The PDK used here is ASAP7 with modified .lib files: the timing, capacitance and power values were changed, while the .lef, .gds and wire RC files are unchanged. All results below are for the modified .lib, and differ from what the original PDK gives.

File: src/rtl/edge_pattern_gen.sv
`default_nettype none
// ============================================================================
// edge_pattern_gen : programmable high/low waveform generator with edge strobe.
// Optional macro EDGE_PATTERN_GEN_IDLE_HIGH_EN: idle level 1, low phase first.
// Revision: 1.0
// ============================================================================
module edge_pattern_gen #(
  parameter int LEN_W = 8,
  parameter int REP_W = 8
) (
  input  logic             clk,
  input  logic             reset,
  input  logic             start,
  input  logic [LEN_W-1:0] high_len,
  input  logic [LEN_W-1:0] low_len,
  input  logic [REP_W-1:0] reps,
  output logic             out,
  output logic             edge_strobe,
  output logic             busy,
  output logic             done
);

  typedef enum logic [1:0] {
    ST_IDLE = 2'd0,
    ST_HIGH = 2'd1,
    ST_LOW  = 2'd2
  } state_t;

`ifdef EDGE_PATTERN_GEN_IDLE_HIGH_EN
  localparam logic   IDLE_LVL  = 1'b1;
  localparam state_t FIRST_ST  = ST_LOW;
  localparam state_t SECOND_ST = ST_HIGH;
`else
  localparam logic   IDLE_LVL  = 1'b0;
  localparam state_t FIRST_ST  = ST_HIGH;
  localparam state_t SECOND_ST = ST_LOW;
`endif

  // Phase lengths are stored as (cycles - 1) so zero naturally means one cycle.
  function automatic logic [LEN_W-1:0] len_m1(input logic [LEN_W-1:0] len);
    return (len == '0) ? '0 : len - LEN_W'(1);
  endfunction

  state_t           state_q, state_d;
  logic [LEN_W-1:0] cnt_q, cnt_d;
  logic [REP_W-1:0] rep_q, rep_d;
  logic [LEN_W-1:0] hi_m1_q, hi_m1_d;
  logic [LEN_W-1:0] lo_m1_q, lo_m1_d;
  logic             out_q, out_d;
  logic             strobe_q, strobe_d;
  logic             busy_q, busy_d;
  logic             done_q, done_d;

  logic             enter;
  state_t           enter_st;

  always_comb begin
    state_d  = state_q;
    cnt_d    = cnt_q;
    rep_d    = rep_q;
    hi_m1_d  = hi_m1_q;
    lo_m1_d  = lo_m1_q;
    out_d    = out_q;
    busy_d   = busy_q;
    done_d   = 1'b0;
    enter    = 1'b0;
    enter_st = FIRST_ST;

    case (state_q)
      ST_IDLE: begin
        if (start) begin
          if (reps != '0) begin
            hi_m1_d  = len_m1(high_len);
            lo_m1_d  = len_m1(low_len);
            rep_d    = reps;
            busy_d   = 1'b1;
            enter    = 1'b1;
            enter_st = FIRST_ST;
          end else begin
            done_d = 1'b1;
          end
        end
      end
      ST_HIGH, ST_LOW: begin
        if (cnt_q != '0) begin
          cnt_d = cnt_q - LEN_W'(1);
        end else if (state_q == FIRST_ST) begin
          enter    = 1'b1;
          enter_st = SECOND_ST;
        end else if (rep_q == REP_W'(1)) begin
          state_d = ST_IDLE;
          out_d   = IDLE_LVL;
          busy_d  = 1'b0;
          done_d  = 1'b1;
          cnt_d   = '0;
          rep_d   = '0;
        end else begin
          rep_d    = rep_q - REP_W'(1);
          enter    = 1'b1;
          enter_st = FIRST_ST;
        end
      end
      default: begin
        state_d = ST_IDLE;
        out_d   = IDLE_LVL;
        busy_d  = 1'b0;
        cnt_d   = '0;
        rep_d   = '0;
      end
    endcase

    // Uses the _d lengths so the cycle of acceptance loads the fresh inputs.
    if (enter) begin
      state_d = enter_st;
      out_d   = (enter_st == ST_HIGH);
      cnt_d   = (enter_st == ST_HIGH) ? hi_m1_d : lo_m1_d;
    end

    strobe_d = out_d ^ out_q;
  end

  always_ff @(posedge clk) begin
    if (reset) begin
      state_q  <= ST_IDLE;
      cnt_q    <= '0;
      rep_q    <= '0;
      hi_m1_q  <= '0;
      lo_m1_q  <= '0;
      out_q    <= IDLE_LVL;
      strobe_q <= 1'b0;
      busy_q   <= 1'b0;
      done_q   <= 1'b0;
    end else begin
      state_q  <= state_d;
      cnt_q    <= cnt_d;
      rep_q    <= rep_d;
      hi_m1_q  <= hi_m1_d;
      lo_m1_q  <= lo_m1_d;
      out_q    <= out_d;
      strobe_q <= strobe_d;
      busy_q   <= busy_d;
      done_q   <= done_d;
    end
  end

  assign out         = out_q;
  assign edge_strobe = strobe_q;
  assign busy        = busy_q;
  assign done        = done_q;

endmodule
`default_nettype wire

File: config.mk
export PLATFORM = asap7
export DESIGN_NAME = edge_pattern_gen
export DESIGN_NICKNAME = d
export VERILOG_FILES = /design/src/rtl/edge_pattern_gen.sv
export SDC_FILE = /design/constraint.sdc
export NUM_CORES = 1
export LEC_CHECK = 0
export ABC_AREA = 0
export ABC_CLOCK_PERIOD_IN_PS = 1230
export BUFFER_PORTS_ARGS = -buffer_cell BUFx2_ASAP7_75t_R
export CAP_MARGIN = 10
export CORE_ASPECT_RATIO = 1.5
export CORE_UTILIZATION = 50
export CORNER = TC
export CTS_BUF_LIST = BUFx8_ASAP7_75t_R
export CTS_CLUSTER_SIZE = 10
export DETAILED_ROUTE_END_ITERATION = 10
export PLACE_DENSITY = 0.72
export SLEW_MARGIN = 20
export SYNTH_ARGS = -nofsm -noshare
export SYNTH_HDL_FRONTEND = slang
export SYNTH_SLANG_ARGS = --single-unit
export TC_NLDM_LIB_FILES = /design/modified/asap7sc7p5t_AO_RVT_TT_nldm_211120.lib /design/modified/asap7sc7p5t_INVBUF_RVT_TT_nldm_220122.lib /design/modified/asap7sc7p5t_OA_RVT_TT_nldm_211120.lib /design/modified/asap7sc7p5t_SIMPLE_RVT_TT_nldm_211120.lib /design/modified/asap7sc7p5t_SEQ_RVT_TT_nldm_220123.lib
export TNS_END_PERCENT = 50
File: constraint.sdc
# times in ps, capacitances in fF
create_clock -name clk -period 1230 [get_ports clk]
set_input_delay 0 -clock clk [delete_from_list [all_inputs] [get_ports clk]]
set_output_delay 0 -clock clk [all_outputs]
set_load 1 [all_outputs]
File: asap7_excerpts/config.mk
# Some lines of asap7/config.mk
# The design's config.mk overrides what is set with ?=.
export DONT_USE_CELLS          = *x1p*_ASAP7* *xp*_ASAP7*
export DONT_USE_CELLS          += SDF* ICG*
export MIN_ROUTING_LAYER       ?= M2
export MIN_CLK_ROUTING_LAYER   ?= M4
export MAX_ROUTING_LAYER       ?= M7
File: asap7_excerpts/tech.lef
# Some lines of asap7/lef/asap7_tech_1x_201209.lef
LAYER M2
  TYPE ROUTING ;
  DIRECTION HORIZONTAL ;
  WIDTH 0.018 ;
  PITCH 0.045 0.036 ;
END M2
LAYER M3
  TYPE ROUTING ;
  DIRECTION VERTICAL ;
  PITCH 0.036 ;
  WIDTH 0.018 ;
END M3
LAYER M4
  TYPE ROUTING ;
  DIRECTION HORIZONTAL ;
  PITCH 0.048 ;
  WIDTH 0.024 ;
END M4
LAYER M5
  TYPE ROUTING ;
  DIRECTION VERTICAL ;
  PITCH 0.048 ;
  WIDTH 0.024 ;
END M5
LAYER M6
  TYPE ROUTING ;
  DIRECTION HORIZONTAL ;
  PITCH 0.064 ;
  WIDTH 0.032 ;
END M6
LAYER M7
  TYPE ROUTING ;
  DIRECTION VERTICAL ;
  PITCH 0.064 ;
  WIDTH 0.032 ;
  TYPE ROUTING ;
  DIRECTION VERTICAL ;
END M7
# Some lines of asap7/lef/asap7sc7p5t_28_R_1x_220121a.lef
SITE asap7sc7p5t
  CLASS CORE ;
  SIZE 0.054 BY 0.270 ;
END asap7sc7p5t
File: asap7_excerpts/setRC.tcl
# Some lines of asap7/setRC.tcl
# kohm/um and fF/um, for estimates until the routed wires are extracted.
set_layer_rc -layer M2 -resistance 4.62311E-02 -capacitance 1.84542E-01
set_layer_rc -layer M3 -resistance 3.63251E-02 -capacitance 1.53955E-01
set_layer_rc -layer M4 -resistance 2.03083E-02 -capacitance 1.89434E-01
set_layer_rc -layer M5 -resistance 1.93005E-02 -capacitance 1.71593E-01
set_layer_rc -layer M6 -resistance 1.18619E-02 -capacitance 1.76146E-01
set_layer_rc -layer M7 -resistance 1.25311E-02 -capacitance 1.47030E-01
set_wire_rc -signal -resistance 3.23151E-02 -capacitance 1.73323E-01
set_wire_rc -clock -resistance 5.13971E-02 -capacitance 1.44549E-01
File: asap7_excerpts/modified/cells.lib
/* modified .lib (not the original values) */
/* Excerpt of the modified library that the flow read. Cells: for some kinds of gate, the type with
   the most total area after synthesis of the first run. Some cells of the worst setup path after
   layout of the first run are included. Delay tables are given for some arcs of that path, cut to
   the rows and columns near its slews and loads. Where several tables fit an arc's edges, the
   slowest sets its delay; tables that set no delay on this path are left out. The other tables are
   samples, cut to their first index points. Units and nominal conditions, the same in each file,
   are given once. Everything else is left out. */
/* /design/modified/asap7sc7p5t_AO_RVT_TT_nldm_211120.lib (modified) */
library (asap7sc7p5t_AO_RVT_TT_nldm_211120) {
  delay_model : table_lookup;
  capacitive_load_unit (1,ff);
  leakage_power_unit : "1pW";
  time_unit : "1ps";
  voltage_unit : "1V";
  nom_voltage : 0.7;
  lu_table_template (delay_template_7x7_x1) {
    variable_1 : input_net_transition;
    variable_2 : total_output_net_capacitance;
  }
  cell (AO21x1_ASAP7_75t_R) {
    area : 0.08748;
    leakage_power () {
      value : 65.5198;
    }
    pin (Y) {
      direction : output;
      function : "(A1 * A2) + (B)";
      max_capacitance : 46.08;
      timing () {
        related_pin : "B";
        timing_sense : positive_unate;
        timing_type : combinational;
        when : "(!A1 * A2)";
        cell_fall (delay_template_7x7_x1) {
          index_1 ("40, 80, 160");
          index_2 ("5.76, 11.52");
          values ( \
            "80.1836, 112.178", \
            "91.5192, 123.805", \
            "107.925, 140.176" \
          );
        }
      }
    }
    pin (A1) {
      direction : input;
      capacitance : 0.600507;
    }
    pin (A2) {
      direction : input;
      capacitance : 0.615622;
    }
    pin (B) {
      direction : input;
      capacitance : 0.616396;
    }
  }
}
/* /design/modified/asap7sc7p5t_INVBUF_RVT_TT_nldm_220122.lib (modified) */
library (asap7sc7p5t_INVBUF_RVT_TT_nldm_211120) {
  lu_table_template (delay_template_7x7_x1) {
    variable_1 : input_net_transition;
    variable_2 : total_output_net_capacitance;
  }
  cell (BUFx2_ASAP7_75t_R) {
    area : 0.0729;
    leakage_power () {
      value : 57.2989;
    }
    pin (Y) {
      direction : output;
      function : "A";
      max_capacitance : 92.16;
      timing () {
        related_pin : "A";
        timing_sense : positive_unate;
        timing_type : combinational;
        cell_rise (delay_template_7x7_x1) {
          index_1 ("5, 10");
          index_2 ("1.44, 2.88");
          values ( \
            "26.9084, 32.1767", \
            "29.733, 34.8906" \
          );
        }
      }
    }
    pin (A) {
      direction : input;
      capacitance : 0.641135;
    }
  }
  cell (INVx1_ASAP7_75t_R) {
    area : 0.04374;
    leakage_power () {
      value : 28.1373;
    }
    pin (Y) {
      direction : output;
      function : "!A";
      max_capacitance : 46.08;
      timing () {
        related_pin : "A";
        timing_sense : negative_unate;
        timing_type : combinational;
        cell_rise (delay_template_7x7_x1) {
          index_1 ("5, 10");
          index_2 ("0.72, 1.44");
          values ( \
            "8.08137, 11.5143", \
            "10.1783, 13.5906" \
          );
        }
      }
    }
    pin (A) {
      direction : input;
      capacitance : 0.762511;
    }
  }
}
/* /design/modified/asap7sc7p5t_OA_RVT_TT_nldm_211120.lib (modified) */
library (asap7sc7p5t_OA_RVT_TT_nldm_211120) {
  lu_table_template (delay_template_7x7_x1) {
    variable_1 : input_net_transition;
    variable_2 : total_output_net_capacitance;
  }
  power_lut_template (power_template_7x7_x1) {
    variable_1 : input_transition_time;
    variable_2 : total_output_net_capacitance;
  }
  cell (OA21x2_ASAP7_75t_R) {
    area : 0.10206;
    leakage_power () {
      value : 112.028;
    }
    pin (Y) {
      direction : output;
      function : "(A1 * B) + (A2 * B)";
      max_capacitance : 92.16;
      timing () {
        related_pin : "B";
        timing_sense : positive_unate;
        timing_type : combinational;
        when : "(A1 * !A2)";
        cell_fall (delay_template_7x7_x1) {
          index_1 ("40, 80, 160");
          index_2 ("1.44, 2.88, 5.76, 11.52");
          values ( \
            "34.9252, 38.7363, 45.2115, 57.0604", \
            "45.2503, 49.3519, 56.0933, 68.1462", \
            "59.2691, 63.8591, 71.0607, 83.3926" \
          );
        }
      }
      internal_power () {
        related_pin : "B";
        when : "(!A1 * A2)";
        rise_power (power_template_7x7_x1) {
          index_1 ("5, 10");
          index_2 ("1.44, 2.88");
          values ( \
            "0.175065, 0.183525", \
            "0.171332, 0.179537" \
          );
        }
      }
    }
    pin (A1) {
      direction : input;
      capacitance : 0.538043;
    }
    pin (A2) {
      direction : input;
      capacitance : 0.567344;
    }
    pin (B) {
      direction : input;
      capacitance : 0.555474;
    }
  }
}
/* /design/modified/asap7sc7p5t_SIMPLE_RVT_TT_nldm_211120.lib (modified) */
library (asap7sc7p5t_SIMPLE_RVT_TT_nldm_211120) {
  lu_table_template (delay_template_7x7_x1) {
    variable_1 : input_net_transition;
    variable_2 : total_output_net_capacitance;
  }
  power_lut_template (power_template_7x7_x1) {
    variable_1 : input_transition_time;
    variable_2 : total_output_net_capacitance;
  }
  cell (AND3x1_ASAP7_75t_R) {
    area : 0.08748;
    leakage_power () {
      value : 35.266;
    }
    pin (Y) {
      direction : output;
      function : "(A * B * C)";
      max_capacitance : 46.08;
      timing () {
        related_pin : "A";
        timing_sense : positive_unate;
        timing_type : combinational;
        cell_rise (delay_template_7x7_x1) {
          index_1 ("5, 10, 20");
          index_2 ("0.72, 1.44");
          values ( \
            "32.4167, 38.0147", \
            "34.3345, 40.0025", \
            "38.5763, 44.0814" \
          );
        }
      }
    }
    pin (A) {
      direction : input;
      capacitance : 0.524882;
    }
    pin (B) {
      direction : input;
      capacitance : 0.492183;
    }
    pin (C) {
      direction : input;
      capacitance : 0.491538;
    }
  }
  cell (NAND2x1_ASAP7_75t_R) {
    area : 0.08748;
    leakage_power () {
      value : 32.8448;
    }
    pin (Y) {
      direction : output;
      function : "(!A) + (!B)";
      max_capacitance : 46.08;
      timing () {
        related_pin : "A";
        timing_sense : negative_unate;
        timing_type : combinational;
        cell_rise (delay_template_7x7_x1) {
          index_1 ("20, 40, 80");
          index_2 ("0.72, 1.44, 2.88");
          values ( \
            "25.2011, 30.0072, 39.341", \
            "34.1304, 40.5125, 51.4323", \
            "46.7059, 55.756, 70.3234" \
          );
        }
      }
    }
    pin (A) {
      direction : input;
      capacitance : 1.23773;
    }
    pin (B) {
      direction : input;
      capacitance : 1.23791;
    }
  }
  cell (NOR2x1_ASAP7_75t_R) {
    area : 0.08748;
    leakage_power () {
      value : 55.8027;
    }
    pin (Y) {
      direction : output;
      function : "(!A * !B)";
      max_capacitance : 46.08;
      timing () {
        related_pin : "A";
        timing_sense : negative_unate;
        timing_type : combinational;
        cell_rise (delay_template_7x7_x1) {
          index_1 ("5, 10, 20");
          index_2 ("0.72, 1.44");
          values ( \
            "12.7247, 16.5714", \
            "14.7862, 18.6633", \
            "18.0593, 22.3734" \
          );
        }
      }
      internal_power () {
        related_pin : "B";
        rise_power (power_template_7x7_x1) {
          index_1 ("5, 10, 20");
          index_2 ("0.72, 1.44, 2.88");
          values ( \
            "0.230362, 0.234877, 0.238121", \
            "0.223058, 0.230005, 0.231932", \
            "0.218044, 0.221745, 0.225858" \
          );
        }
      }
    }
    pin (A) {
      direction : input;
      capacitance : 0.881197;
    }
    pin (B) {
      direction : input;
      capacitance : 0.895118;
    }
  }
  cell (OR3x1_ASAP7_75t_R) {
    area : 0.08748;
    pin (Y) {
      direction : output;
      function : "(A) + (B) + (C)";
      max_capacitance : 46.08;
      timing () {
        related_pin : "C";
        timing_sense : positive_unate;
        timing_type : combinational;
        cell_fall (delay_template_7x7_x1) {
          index_1 ("10, 20, 40");
          index_2 ("0.72, 1.44");
          values ( \
            "41.2851, 46.3925", \
            "44.2507, 49.3511", \
            "49.4876, 54.6382" \
          );
        }
      }
    }
    pin (A) {
      direction : input;
      capacitance : 0.66249;
    }
    pin (B) {
      direction : input;
      capacitance : 0.619429;
    }
    pin (C) {
      direction : input;
      capacitance : 0.61975;
    }
  }
  cell (OR4x1_ASAP7_75t_R) {
    area : 0.10206;
    leakage_power () {
      value : 36.419;
    }
    pin (Y) {
      direction : output;
      function : "(A) + (B) + (C) + (D)";
      max_capacitance : 46.08;
    }
    pin (A) {
      direction : input;
      capacitance : 0.667716;
    }
    pin (B) {
      direction : input;
      capacitance : 0.618078;
    }
    pin (C) {
      direction : input;
      capacitance : 0.61351;
    }
    pin (D) {
      direction : input;
      capacitance : 0.6353;
    }
  }
  cell (XNOR2x2_ASAP7_75t_R) {
    area : 0.16038;
    leakage_power () {
      value : 139.557;
    }
    pin (Y) {
      direction : output;
      function : "(A * B) + (!A * !B)";
      max_capacitance : 92.16;
      timing () {
        related_pin : "B";
        timing_sense : negative_unate;
        timing_type : combinational;
        when : "!A";
        cell_fall (delay_template_7x7_x1) {
          index_1 ("80, 160");
          index_2 ("1.44, 2.88, 5.76");
          values ( \
            "76.9437, 82.7617, 92.286", \
            "89.6788, 95.5186, 105.075" \
          );
        }
      }
    }
    pin (A) {
      direction : input;
      capacitance : 0.962928;
    }
    pin (B) {
      direction : input;
      capacitance : 0.930945;
    }
  }
}
/* /design/modified/asap7sc7p5t_SEQ_RVT_TT_nldm_220123.lib (modified) */
library (asap7sc7p5t_SEQ_RVT_TT_nldm_220123) {
  lu_table_template (delay_template_7x7) {
    variable_1 : input_net_transition;
    variable_2 : total_output_net_capacitance;
  }
  power_lut_template (passive_power_template_7x1) {
    variable_1 : input_transition_time;
  }
  cell (DFFHQNx1_ASAP7_75t_R) {
    area : 0.2916;
    leakage_power () {
      value : 151.626;
    }
    pin (QN) {
      direction : output;
      function : "IQN";
      max_capacitance : 46.08;
      timing () {
        related_pin : "CLK";
        timing_sense : non_unate;
        timing_type : rising_edge;
        cell_rise (delay_template_7x7) {
          index_1 ("20, 40, 80");
          index_2 ("5.76, 11.52");
          values ( \
            "124.01, 161.589", \
            "132.603, 170.203", \
            "144.428, 182.02" \
          );
        }
      }
    }
    pin (CLK) {
      direction : input;
      capacitance : 0.560188;
      internal_power () {
        when : "(!D * !QN)";
        fall_power (passive_power_template_7x1) {
          index_1 ("5, 10");
          values ( \
            "0.837802, 0.832791" \
          );
        }
      }
    }
    pin (D) {
      direction : input;
      capacitance : 0.65941;
    }
    ff (IQN,IQNN) {
      clocked_on : "CLK";
      next_state : "!D";
    }
  }
}
Results with the modified .lib:
# Use of the excerpt's cells after synthesis of the first run
# synth_cells_by_type
cell,count,total_area_um2
DFFHQNx1,38,11.081
NOR2x1,25,2.187
OA21x2,21,2.143
AO21x1,18,1.575
NAND2x1,13,1.137
XNOR2x2,7,1.123
AND3x1,12,1.050
INVx1,19,0.831
OR4x1,7,0.714
OR3x1,6,0.525
BUFx2,6,0.437
types not in the excerpt (21),91,11.474
all cells,263,34.278

# Worst setup path after layout of the first run, arc by arc
# Loads are pin plus wire capacitance. Wire resistance can move a delay away from a plain table lookup.
# layout_launch
path_type,register to register
launch_clock_arrival_ps,79.6
# layout_arcs
cell,pins,edge_in_out,input_wire_delay_ps,in_slew_ps,output_load_fF,cell_delay_ps,out_arrival_ps
DFFHQNx1,CLK to QN,rise to rise,0.0,25.5,9.92,152.8,232.4
XNOR2x2,B to Y,rise to fall,1.5,159.0,4.60,100.9,334.8
AO21x1,B to Y,fall to fall,0.1,41.7,7.77,91.4,426.3
OA21x2,B to Y,fall to fall,0.3,100.9,7.81,63.9,490.6
OA21x2,B to Y,fall to fall,0.5,43.6,0.76,34.0,525.1
OR3x1,C to Y,fall to fall,0.1,12.5,1.22,45.5,570.7
NAND2x1,A to Y,fall to rise,0.0,25.8,0.74,27.9,598.6
# layout_capture
t_arrival_ps,598.7
required_time_ps,1291.9
path_slack_ps,693.2

Results with the modified .lib:
==> results of run 1 <==
==> cell families after synthesis <==
kind of cell | share of synthesized area
compound gates | 0.3245
xor+xnor | 0.06550
buf+inv | 0.05742
flops | 0.3233
simple gates | 0.2293
==> final timing paths <==
kind | startpoint | end | slack [ps] | depth (start not counted)
worst max-delay path | state_q[0] | rep_q[6] | 693 | 6
worst min register to register | hi_m1_q[5] | hi_m1_q[5] | 98 | 2
worst min-delay path | low_len[5] | lo_m1_q[5] | 0.5 | 4
worst max register to register | state_q[0] | rep_q[6] | 693 | 6
==> cell usage in the layout, fill, tap and decap left out, drive strengths merged, types with 4 or more instances in the layout <==
master,count
AND3,12
XNOR2,7
NAND2,13
AOI21,8
DFFHQN,38
AND2,8
OR4,7
INV,21
AO32,6
XOR2,7
NOR2,25
AO21,20
AO221,4
OA22,8
BUF,43
OR2,8
OA21,21
OA211,10
OAI21,8
OR3,6
==> per-stage QoR <==
step	area, µm²	setup slack (ps)	std cells
after floorplan	34.28	792.7	263
after global placement	37.57	701.5	356
after detailed placement	37.57	698.9	356
after CTS	39.05	698.3	370
after global routing	39.05	681.9	370
final	39.05	693.2	370
==> state kept, by name, summed over array words and instances, names as in the netlist, 2 cells and up <==
name,flops
cnt_q,8
hi_m1_q,8
lo_m1_q,8
rep_q,8
state_q,2
==> area by class of cell <==
type | count | area share
timing repair buffer | 38 | 0.07132
tap | 74 | 0.05527
clock buffer | 5 | 0.02240
inverter | 19 | 0.02128
clock inverter | 2 | 0.002240
multi-input combinational | 194 | 0.5437
sequential | 38 | 0.2838
==> power by group <==
group | internal [mW] | leakage [nW] | switching (mW)
logic | 0.0233 | 10.4 | 0.0218
clock network | 0.0159 | 0.529 | 0.0137
registers | 0.0630 | 5.65 | 0.00462
==> layer usage <==
layer | vias up | track usage | wire, µm
M7 | - | 0 | 0
M6 | 0 | 0 | 0
M5 | 0 | 0.02600 | 24
M4 | 21 | 0.01855 | 43
M3 | 114 | 0.1806 | 360
M2 | 1348 | 0.1491 | 224
M1 | 1017 | - | -
==> worst max-delay path: stages, from the launching register on <==
cell and delay (ps):
DFFHQNx1 153, XNOR2x2 101, AO21x1 91, OA21x2 64, OA21x2 34, OR3x1 46, NAND2x1 28
==> reports/metrics.yaml, run 1 <==
outcome: "complete, no violations"
yosys-top-cells-area: "DFFHQNx1, NOR2x1, OA21x2"
io_pins: 31
cts_setup_buffers: 0
crit_arrival_ps: 599
regArea_um2: 11.08
synthFlopType: "DFFHQNx1"
clk_pin_slew_ps: 26
drt_iter0_drc: 92
ys.warnings.count: 1
utilization: 0.5837
vias_per_cell: 6.757
grt_pass1_wl_um: 1065
core_area_um2: 66.89
filler_cell_count: 368
cp_max_fo: 13
cp.required_ps: 1292
die_h_um: 12.14
cap_violations: 0
grt_util_all_layers: 0.07774
p_leak_nw: 16.53
yosysTopAreaCell: "DFFHQNx1"
floorplan.die_area_um2: 106.3
synth_most_common_cell: "DFFHQNx1"
fp-row-count: 37
syn_area_per_cell_um2: 0.1303
root_buffer: "BUFx8"
synth_seq_cells: 38
period_share: 0.4364
slew_violations: 0
cts_hold_buf: 7
clockBufferDepth: 2
n_antenna_cell: 0
hold_class: "in -> reg"
cts_buffers: 5
overflow: 0
ys_types: 32
post-dp-hpwl_um: 494.2
rsz0062_at_grt: "no"
ant_nets: 0
max_freq_mhz: 1863
tritoncts: "built"
worstSetupEndpointType: "register"
timing.hold.ws_ps: 0.4702
start_kind: "register"
place_congestion: 0.5743
drt-total-wl_um: 652
cts_resized: 0
h-tree-depth: 2
multi_input_area_um2: 21.23
areaGrowthSynthToFinish_pct: 13.91
ir_drop_mv: 0.9797
synth_top_area_share: 0.3233
setup_tns_ps: 0
ys_seq_area_frac: 0.3233
start_util: 0.5124
cts_sinks: 38
final-setup-viol-count: 0
criticalPathCategory: "reg -> reg"
syn_area_um2: 34.28
power_density_mw_per_mm2: 3644
grt_max_degree: 33
yosys-top-cells-count: "DFFHQNx1, NOR2x1, OA21x2"
synth_nets: 290
finalWorstPathRequiredPeriod_ps: 536.8
fin_nets: 323
netlist_instances: 263
grt_pass1_vias: 2419
drive_above_1_share: 0.3953
clock_latency_ps: 80
route.detailed.drc: 0
tightest_slew_ps: 187.0
async_reset_ff_frac: 0
total_power_uw: 142.3
hold_viol: 0
first_pass_iters: 4
numPortBuffers: 30
wl_per_cell_um: 1.762
vias: 2500
clock_skew_ps: 3.844
slew_headroom: 0.4158
die_x_um: 8.760
Power figures use the tool's default switching activity.
==> run 2, diff against run 1 <==
- ABC_CLOCK_PERIOD_IN_PS: 1230 -> 550
- clock period: 1230 -> 550 ps (I/O delays scaled with it)
Results with the modified .lib:
==> run 2 against run 1 <==
Against the previous run: global-route usage grew 0.21 points; sequential share of layout area shrank 0.38 points; die area is the same; clock-buffer cell count is the same; worst setup slack lost 640 ps; combinational power grew 130%; core utilization grew 0.78 points; total power grew 130%.
==> reports/metrics.yaml, run 2 (synthesis results as in run 1) <==
cp.required_ps: 610
r2r_slack_ps: 56
place_congestion: 0.5602
m4_length_um: 41
overflow: 0
ir_drop_mv: 1.740
gr-usage-m4: 0.02049
clockPowerShare: 0.210
max_freq_mhz: 2026
hp-start: "high_len[2]"
fp-row-count: 37
cap_violations: 0
p_int_uw: 230.1
tritoncts: "built"
dp.cells: 360
reg2reg_depth: 6
vias: 2537
cts_setup_buffers: 0
power_density_mw_per_mm2: 8134
reg2reg_to: "rep_q[6]"
crit_arrival_ps: 553
wl_m2_um: 234
netSwitchingFraction: 0.2849
grt_max_degree: 20
criticalPathCategory: "reg -> reg"
wl_per_cell_um: 1.793
start_util: 0.5124
grt_util_all_layers: 0.07979
drt_iter0_drc: 63
cp_max_fo: 11
final-setup-viol-count: 0
layout_common_cells: "BUFx2, DFFHQNx1, NOR2x1, OA21x2, INVx1"
n_antenna_cell: 0
critPathBufInv: 0
cts_buffers: 5
slew_violations: 0
clk_pin_slew_ps: 26
route.detailed.drc: 0
floorplan.die_area_um2: 106.3
cpMaxStageDelayCell: "DFFHQNx1"
clockBufferDepth: 2
clock_latency_ps: 81
route.m3.wl_um: 374
finalNonFillerCells: 376
path_cells: "XNOR2x2 > AO21x1 > OA21x2 > OA21x2 > OR3x1 > NAND2x1"
period_share: 0.8974
ant_nets: 0
critical_path.top_delay_family: "compound AO/OA/AOI/OAI gates"
grt_pass1_wl_um: 1098
pwr-share-seq: 0.465
grt_util_m2: 0.1486
cp_common_cell: "OA21x2"
root_buffer: "BUFx8"
fin_nets: 329
hold_class: "in -> reg"
die_x_um: 8.760
drive_above_1_share: 0.4139
h-tree-depth: 2
core_area_um2: 66.89
final_common_cell: "BUFx2"
start_kind: "register"
io_pins: 31
busiest_layer: "M3"
drt-total-wl_um: 674
cts_sinks: 38
utilization: 0.5915
grt_pass1_vias: 2461
rsz0062_at_grt: "no"
first_pass_iters: 3
areaGrowthSynthToFinish_pct: 15.44
hold_viol: 0
p_leak_nw: 16.88
min_delay_path_depth: 5
max_stage_delay_ps: 120
grt.m3_usage: 0.1867
post-dp-hpwl_um: 516.4
worstSetupEndpointType: "register"
die_h_um: 12.14
combPwrFrac: 0.325
clock_skew_ps: 3.996
tightest_slew_ps: 174.5
r2r_start: "state_q[0]"
outcome: "complete, no violations"
slew_headroom: 0.4546
finalWorstPathRequiredPeriod_ps: 493.6
switching_power_uw: 91.71
vias_per_cell: 6.747
min_delay_worst_endpoint: "hi_m1_q[2]"
setup_tns_ps: 0
numPortBuffers: 30
-- run 2: cell types whose count changed in the layout (fill, tap and decap cells not counted) --
cell	delta
INVx2	+2
BUFx3	+4
BUFx2	+2
INVx1	-2
-- run 2: per-layer routing --
layer | vias up | share of wire
M7 | - | 0
M6 | 0 | 0
M5 | 0 | 0.036
M4 | 26 | 0.061
M3 | 114 | 0.55
M2 | 1368 | 0.35
M1 | 1029 | -
-- run 2: worst register-to-register path, stage by stage, from the launching register on --
cell,delay (ps)
DFFHQNx1,120
XNOR2x2,90
AO21x1,90
OA21x2,65
OA21x2,35
OR3x1,46
NAND2x1,27
-- run 2: how the worst max path moves through the flow --
stage | from | to | cells past startpoint
finish | state_q[0] | rep_q[6] | 6
global route | state_q[0] | rep_q[6] | 6
global placement | state_q[0] | rep_q[6] | 6
floorplan | cnt_q[1] | cnt_q[5] | 7
CTS | state_q[0] | rep_q[6] | 6
detailed placement | state_q[0] | rep_q[6] | 6
-- run 2: stage by stage --
stage / hold WS (ps) / power [mW] / area [µm²] / setup slack, ps
final: 2.187 / 0.3219 / 39.57 / 56.44
after global routing: 0.2879 / 0.3301 / 39.57 / 43.81
after CTS: 0.8193 / 0.3219 / 39.57 / 60.65
after detailed placement: 64.50 / 0.2574 / 37.92 / 64.00
after global placement: 63.56 / 0.2571 / 37.92 / 65.28
after floorplan: 17.29 / 0.2435 / 34.28 / 112.7
-- run 2: layout make-up --
cell class | count | area, µm²
Clock buffer | 5 | 0.8748
Clock inverter | 2 | 0.1166
Fill cell | 400 | 27.32
Inverter | 19 | 0.8311
Multi-Input combinational cell | 194 | 21.23
Sequential cell | 38 | 11.08
Tap cell | 74 | 2.158
Timing Repair Buffer | 44 | 3.281
-- run 2: timing repair --
action                    CTS  global route
hold buffers                9             0
hold endpoints to repair   17             0
gates resized for setup     0             0
-- run 2: power by group through the flow --
stage | registers [mW] | clock network [mW] | logic (mW)
floorplan | 0.154 | 0 | 0.0894
global placement | 0.155 | 0 | 0.103
detailed placement | 0.155 | 0 | 0.103
CTS | 0.150 | 0.0681 | 0.104
global route | 0.150 | 0.0710 | 0.109
finish | 0.150 | 0.0677 | 0.105
==> run 3, diff against run 2 <==
- BUFFER_PORTS_ARGS: -buffer_cell BUFx2_ASAP7_75t_R -> -buffer_cell BUFx3_ASAP7_75t_R
Results with the modified .lib:
==> run 3 against run 2 <==
Against the previous run: clock skew down 0.33 ps; via count up 1.4%; clock-buffer cell count up 1; cell count up 1.1%; hold slack worse by 0.94 ps; highest routed layer unchanged; combinational power about the same; flip-flop and latch count unchanged; die area unchanged; clock power up 9.9%; largest cell class unchanged; critical endpoint unchanged; sequential share of layout area down 0.58 points.
==> reports/metrics.yaml, run 3 (synthesis results as in run 1) <==
grt_pass1_wl_um: 1097
cts_setup_buffers: 0
wl_m2_um: 226
die_h_um: 12.14
route.m3.wl_um: 376
grt_pass1_vias: 2398
hold_class: "in -> reg"
layout_common_cells: "DFFHQNx1, BUFx3, NOR2x1, OA21x2, INVx1"
fin_nets: 333
fp-row-count: 37
floorplan.die_area_um2: 106.3
cp.required_ps: 612
grt_max_degree: 33
rsz0062_at_grt: "no"
tritoncts: "built"
grt_util_all_layers: 0.08086
wl_per_cell_um: 1.782
clk_pin_slew_ps: 26
cp_max_fo: 11
r2r_start: "state_q[1]"
m4_length_um: 48
route.detailed.drc: 0
n_antenna_cell: 0
utilization: 0.6040
period_share: 0.9137
first_pass_iters: 2
setup_tns_ps: 0
cts_hold_buf: 15
reg2reg_depth: 6
cap_violations: 0
highest_layer: "M5"
min_delay_path_depth: 5
drt-total-wl_um: 677
reg2reg_to: "rep_q[6]"
cts_sinks: 38
clockBufferDepth: 2
vias_per_cell: 6.771
post-dp-hpwl_um: 511.4
crit_arrival_ps: 565
slew_violations: 0
die_x_um: 8.760
drt_iter0_drc: 40
hp-start: "low_len[0]"
start_util: 0.5124
io_pins: 31
max_freq_mhz: 1990
final_common_cell: "DFFHQNx1"
h-tree-depth: 2
r2r_slack_ps: 47
clock_skew_ps: 3.668
tightest_slew_ps: 184.2
cts_resized: 0
start_kind: "register"
hold_viol: 0
numPortBuffers: 30
p_leak_nw: 17.48
drive_above_1_share: 0.4216
ir_drop_mv: 2.083
slew_headroom: 0.4243
power_density_mw_per_mm2: 8164
ant_nets: 0
vias: 2573
cts_buffers: 5
finalWorstPathRequiredPeriod_ps: 502.6
worstSetupEndpointType: "register"
final-setup-viol-count: 0
core_area_um2: 66.89
min_delay_worst_endpoint: "lo_m1_q[0]"
criticalPathCategory: "reg -> reg"
place_congestion: 0.5816
outcome: "complete, no violations"
areaGrowthSynthToFinish_pct: 17.86
overflow: 0
clock_latency_ps: 81
root_buffer: "BUFx8"
==> run 3: changes by cell type in the layout (fill, tap and decap cells not counted), sizes merged <==
cell | before | now
BUF | 49 | 54
INV | 21 | 20
==> run 3: worst max-delay path by stage <==
stage	start	endpoint	slack, ps
2_1_floorplan	cnt_q[1]	cnt_q[5]	113
5_1_grt	state_q[1]	rep_q[6]	34
3_3_place_gp	state_q[1]	rep_q[6]	51
6_report	state_q[1]	rep_q[6]	47
4_1_cts	state_q[1]	rep_q[6]	50
3_5_place_dp	state_q[1]	rep_q[6]	52
==> run 3: layer usage <==
metal / global-route usage / up-vias
M1: - / 1037
M2: 0.1500 / 1381
M3: 0.1856 / 133
M4: 0.02319 / 22
M5: 0.03191 / 0
M6: 0 / 0
M7: 0 / -
==> run 3: worst max-delay path, stage by stage (launching register included) <==
cell and delay (ps):
DFFHQNx1 124, XNOR2x2 94, AO21x1 91, OA21x2 65, OA21x2 35, OR3x1 45
NAND2x1 28
==> run 3: layout make-up <==
cell class / count / area (µm²)
timing repair buffer: 48 / 3.980
fill: 360 / 26.49
tap: 74 / 2.158
clock buffer: 6 / 1.050
sequential: 38 / 11.08
multi-input combinational: 194 / 21.23
inverter: 19 / 0.8311
clock inverter: 1 / 0.07290
==> run 3: through the flow <==
stage / worst slack, ps / cells / area (µm²) / hold WS [ps] / power, mW
6_report: 47.44 / 380 / 40.40 / 1.251 / 0.3298
5_1_grt: 33.60 / 380 / 40.40 / 0.9129 / 0.3384
3_5_place_dp: 52.37 / 358 / 38.19 / 57.77 / 0.2576
4_1_cts: 50.04 / 380 / 40.40 / 0.07494 / 0.3304
3_3_place_gp: 51.27 / 358 / 38.19 / 57.40 / 0.2571
2_1_floorplan: 112.7 / 263 / 34.28 / 17.29 / 0.2435
==> run 3: report_power, final <==
group	total, mW	internal [mW]	switching (mW)	leakage (nW)
Sequential	0.151	0.141	0.00976	5.65
Clock	0.0744	0.0424	0.0320	0.644
Combinational	0.105	0.0549	0.0500	11.2
Total	0.330	0.238	0.0917	17.5
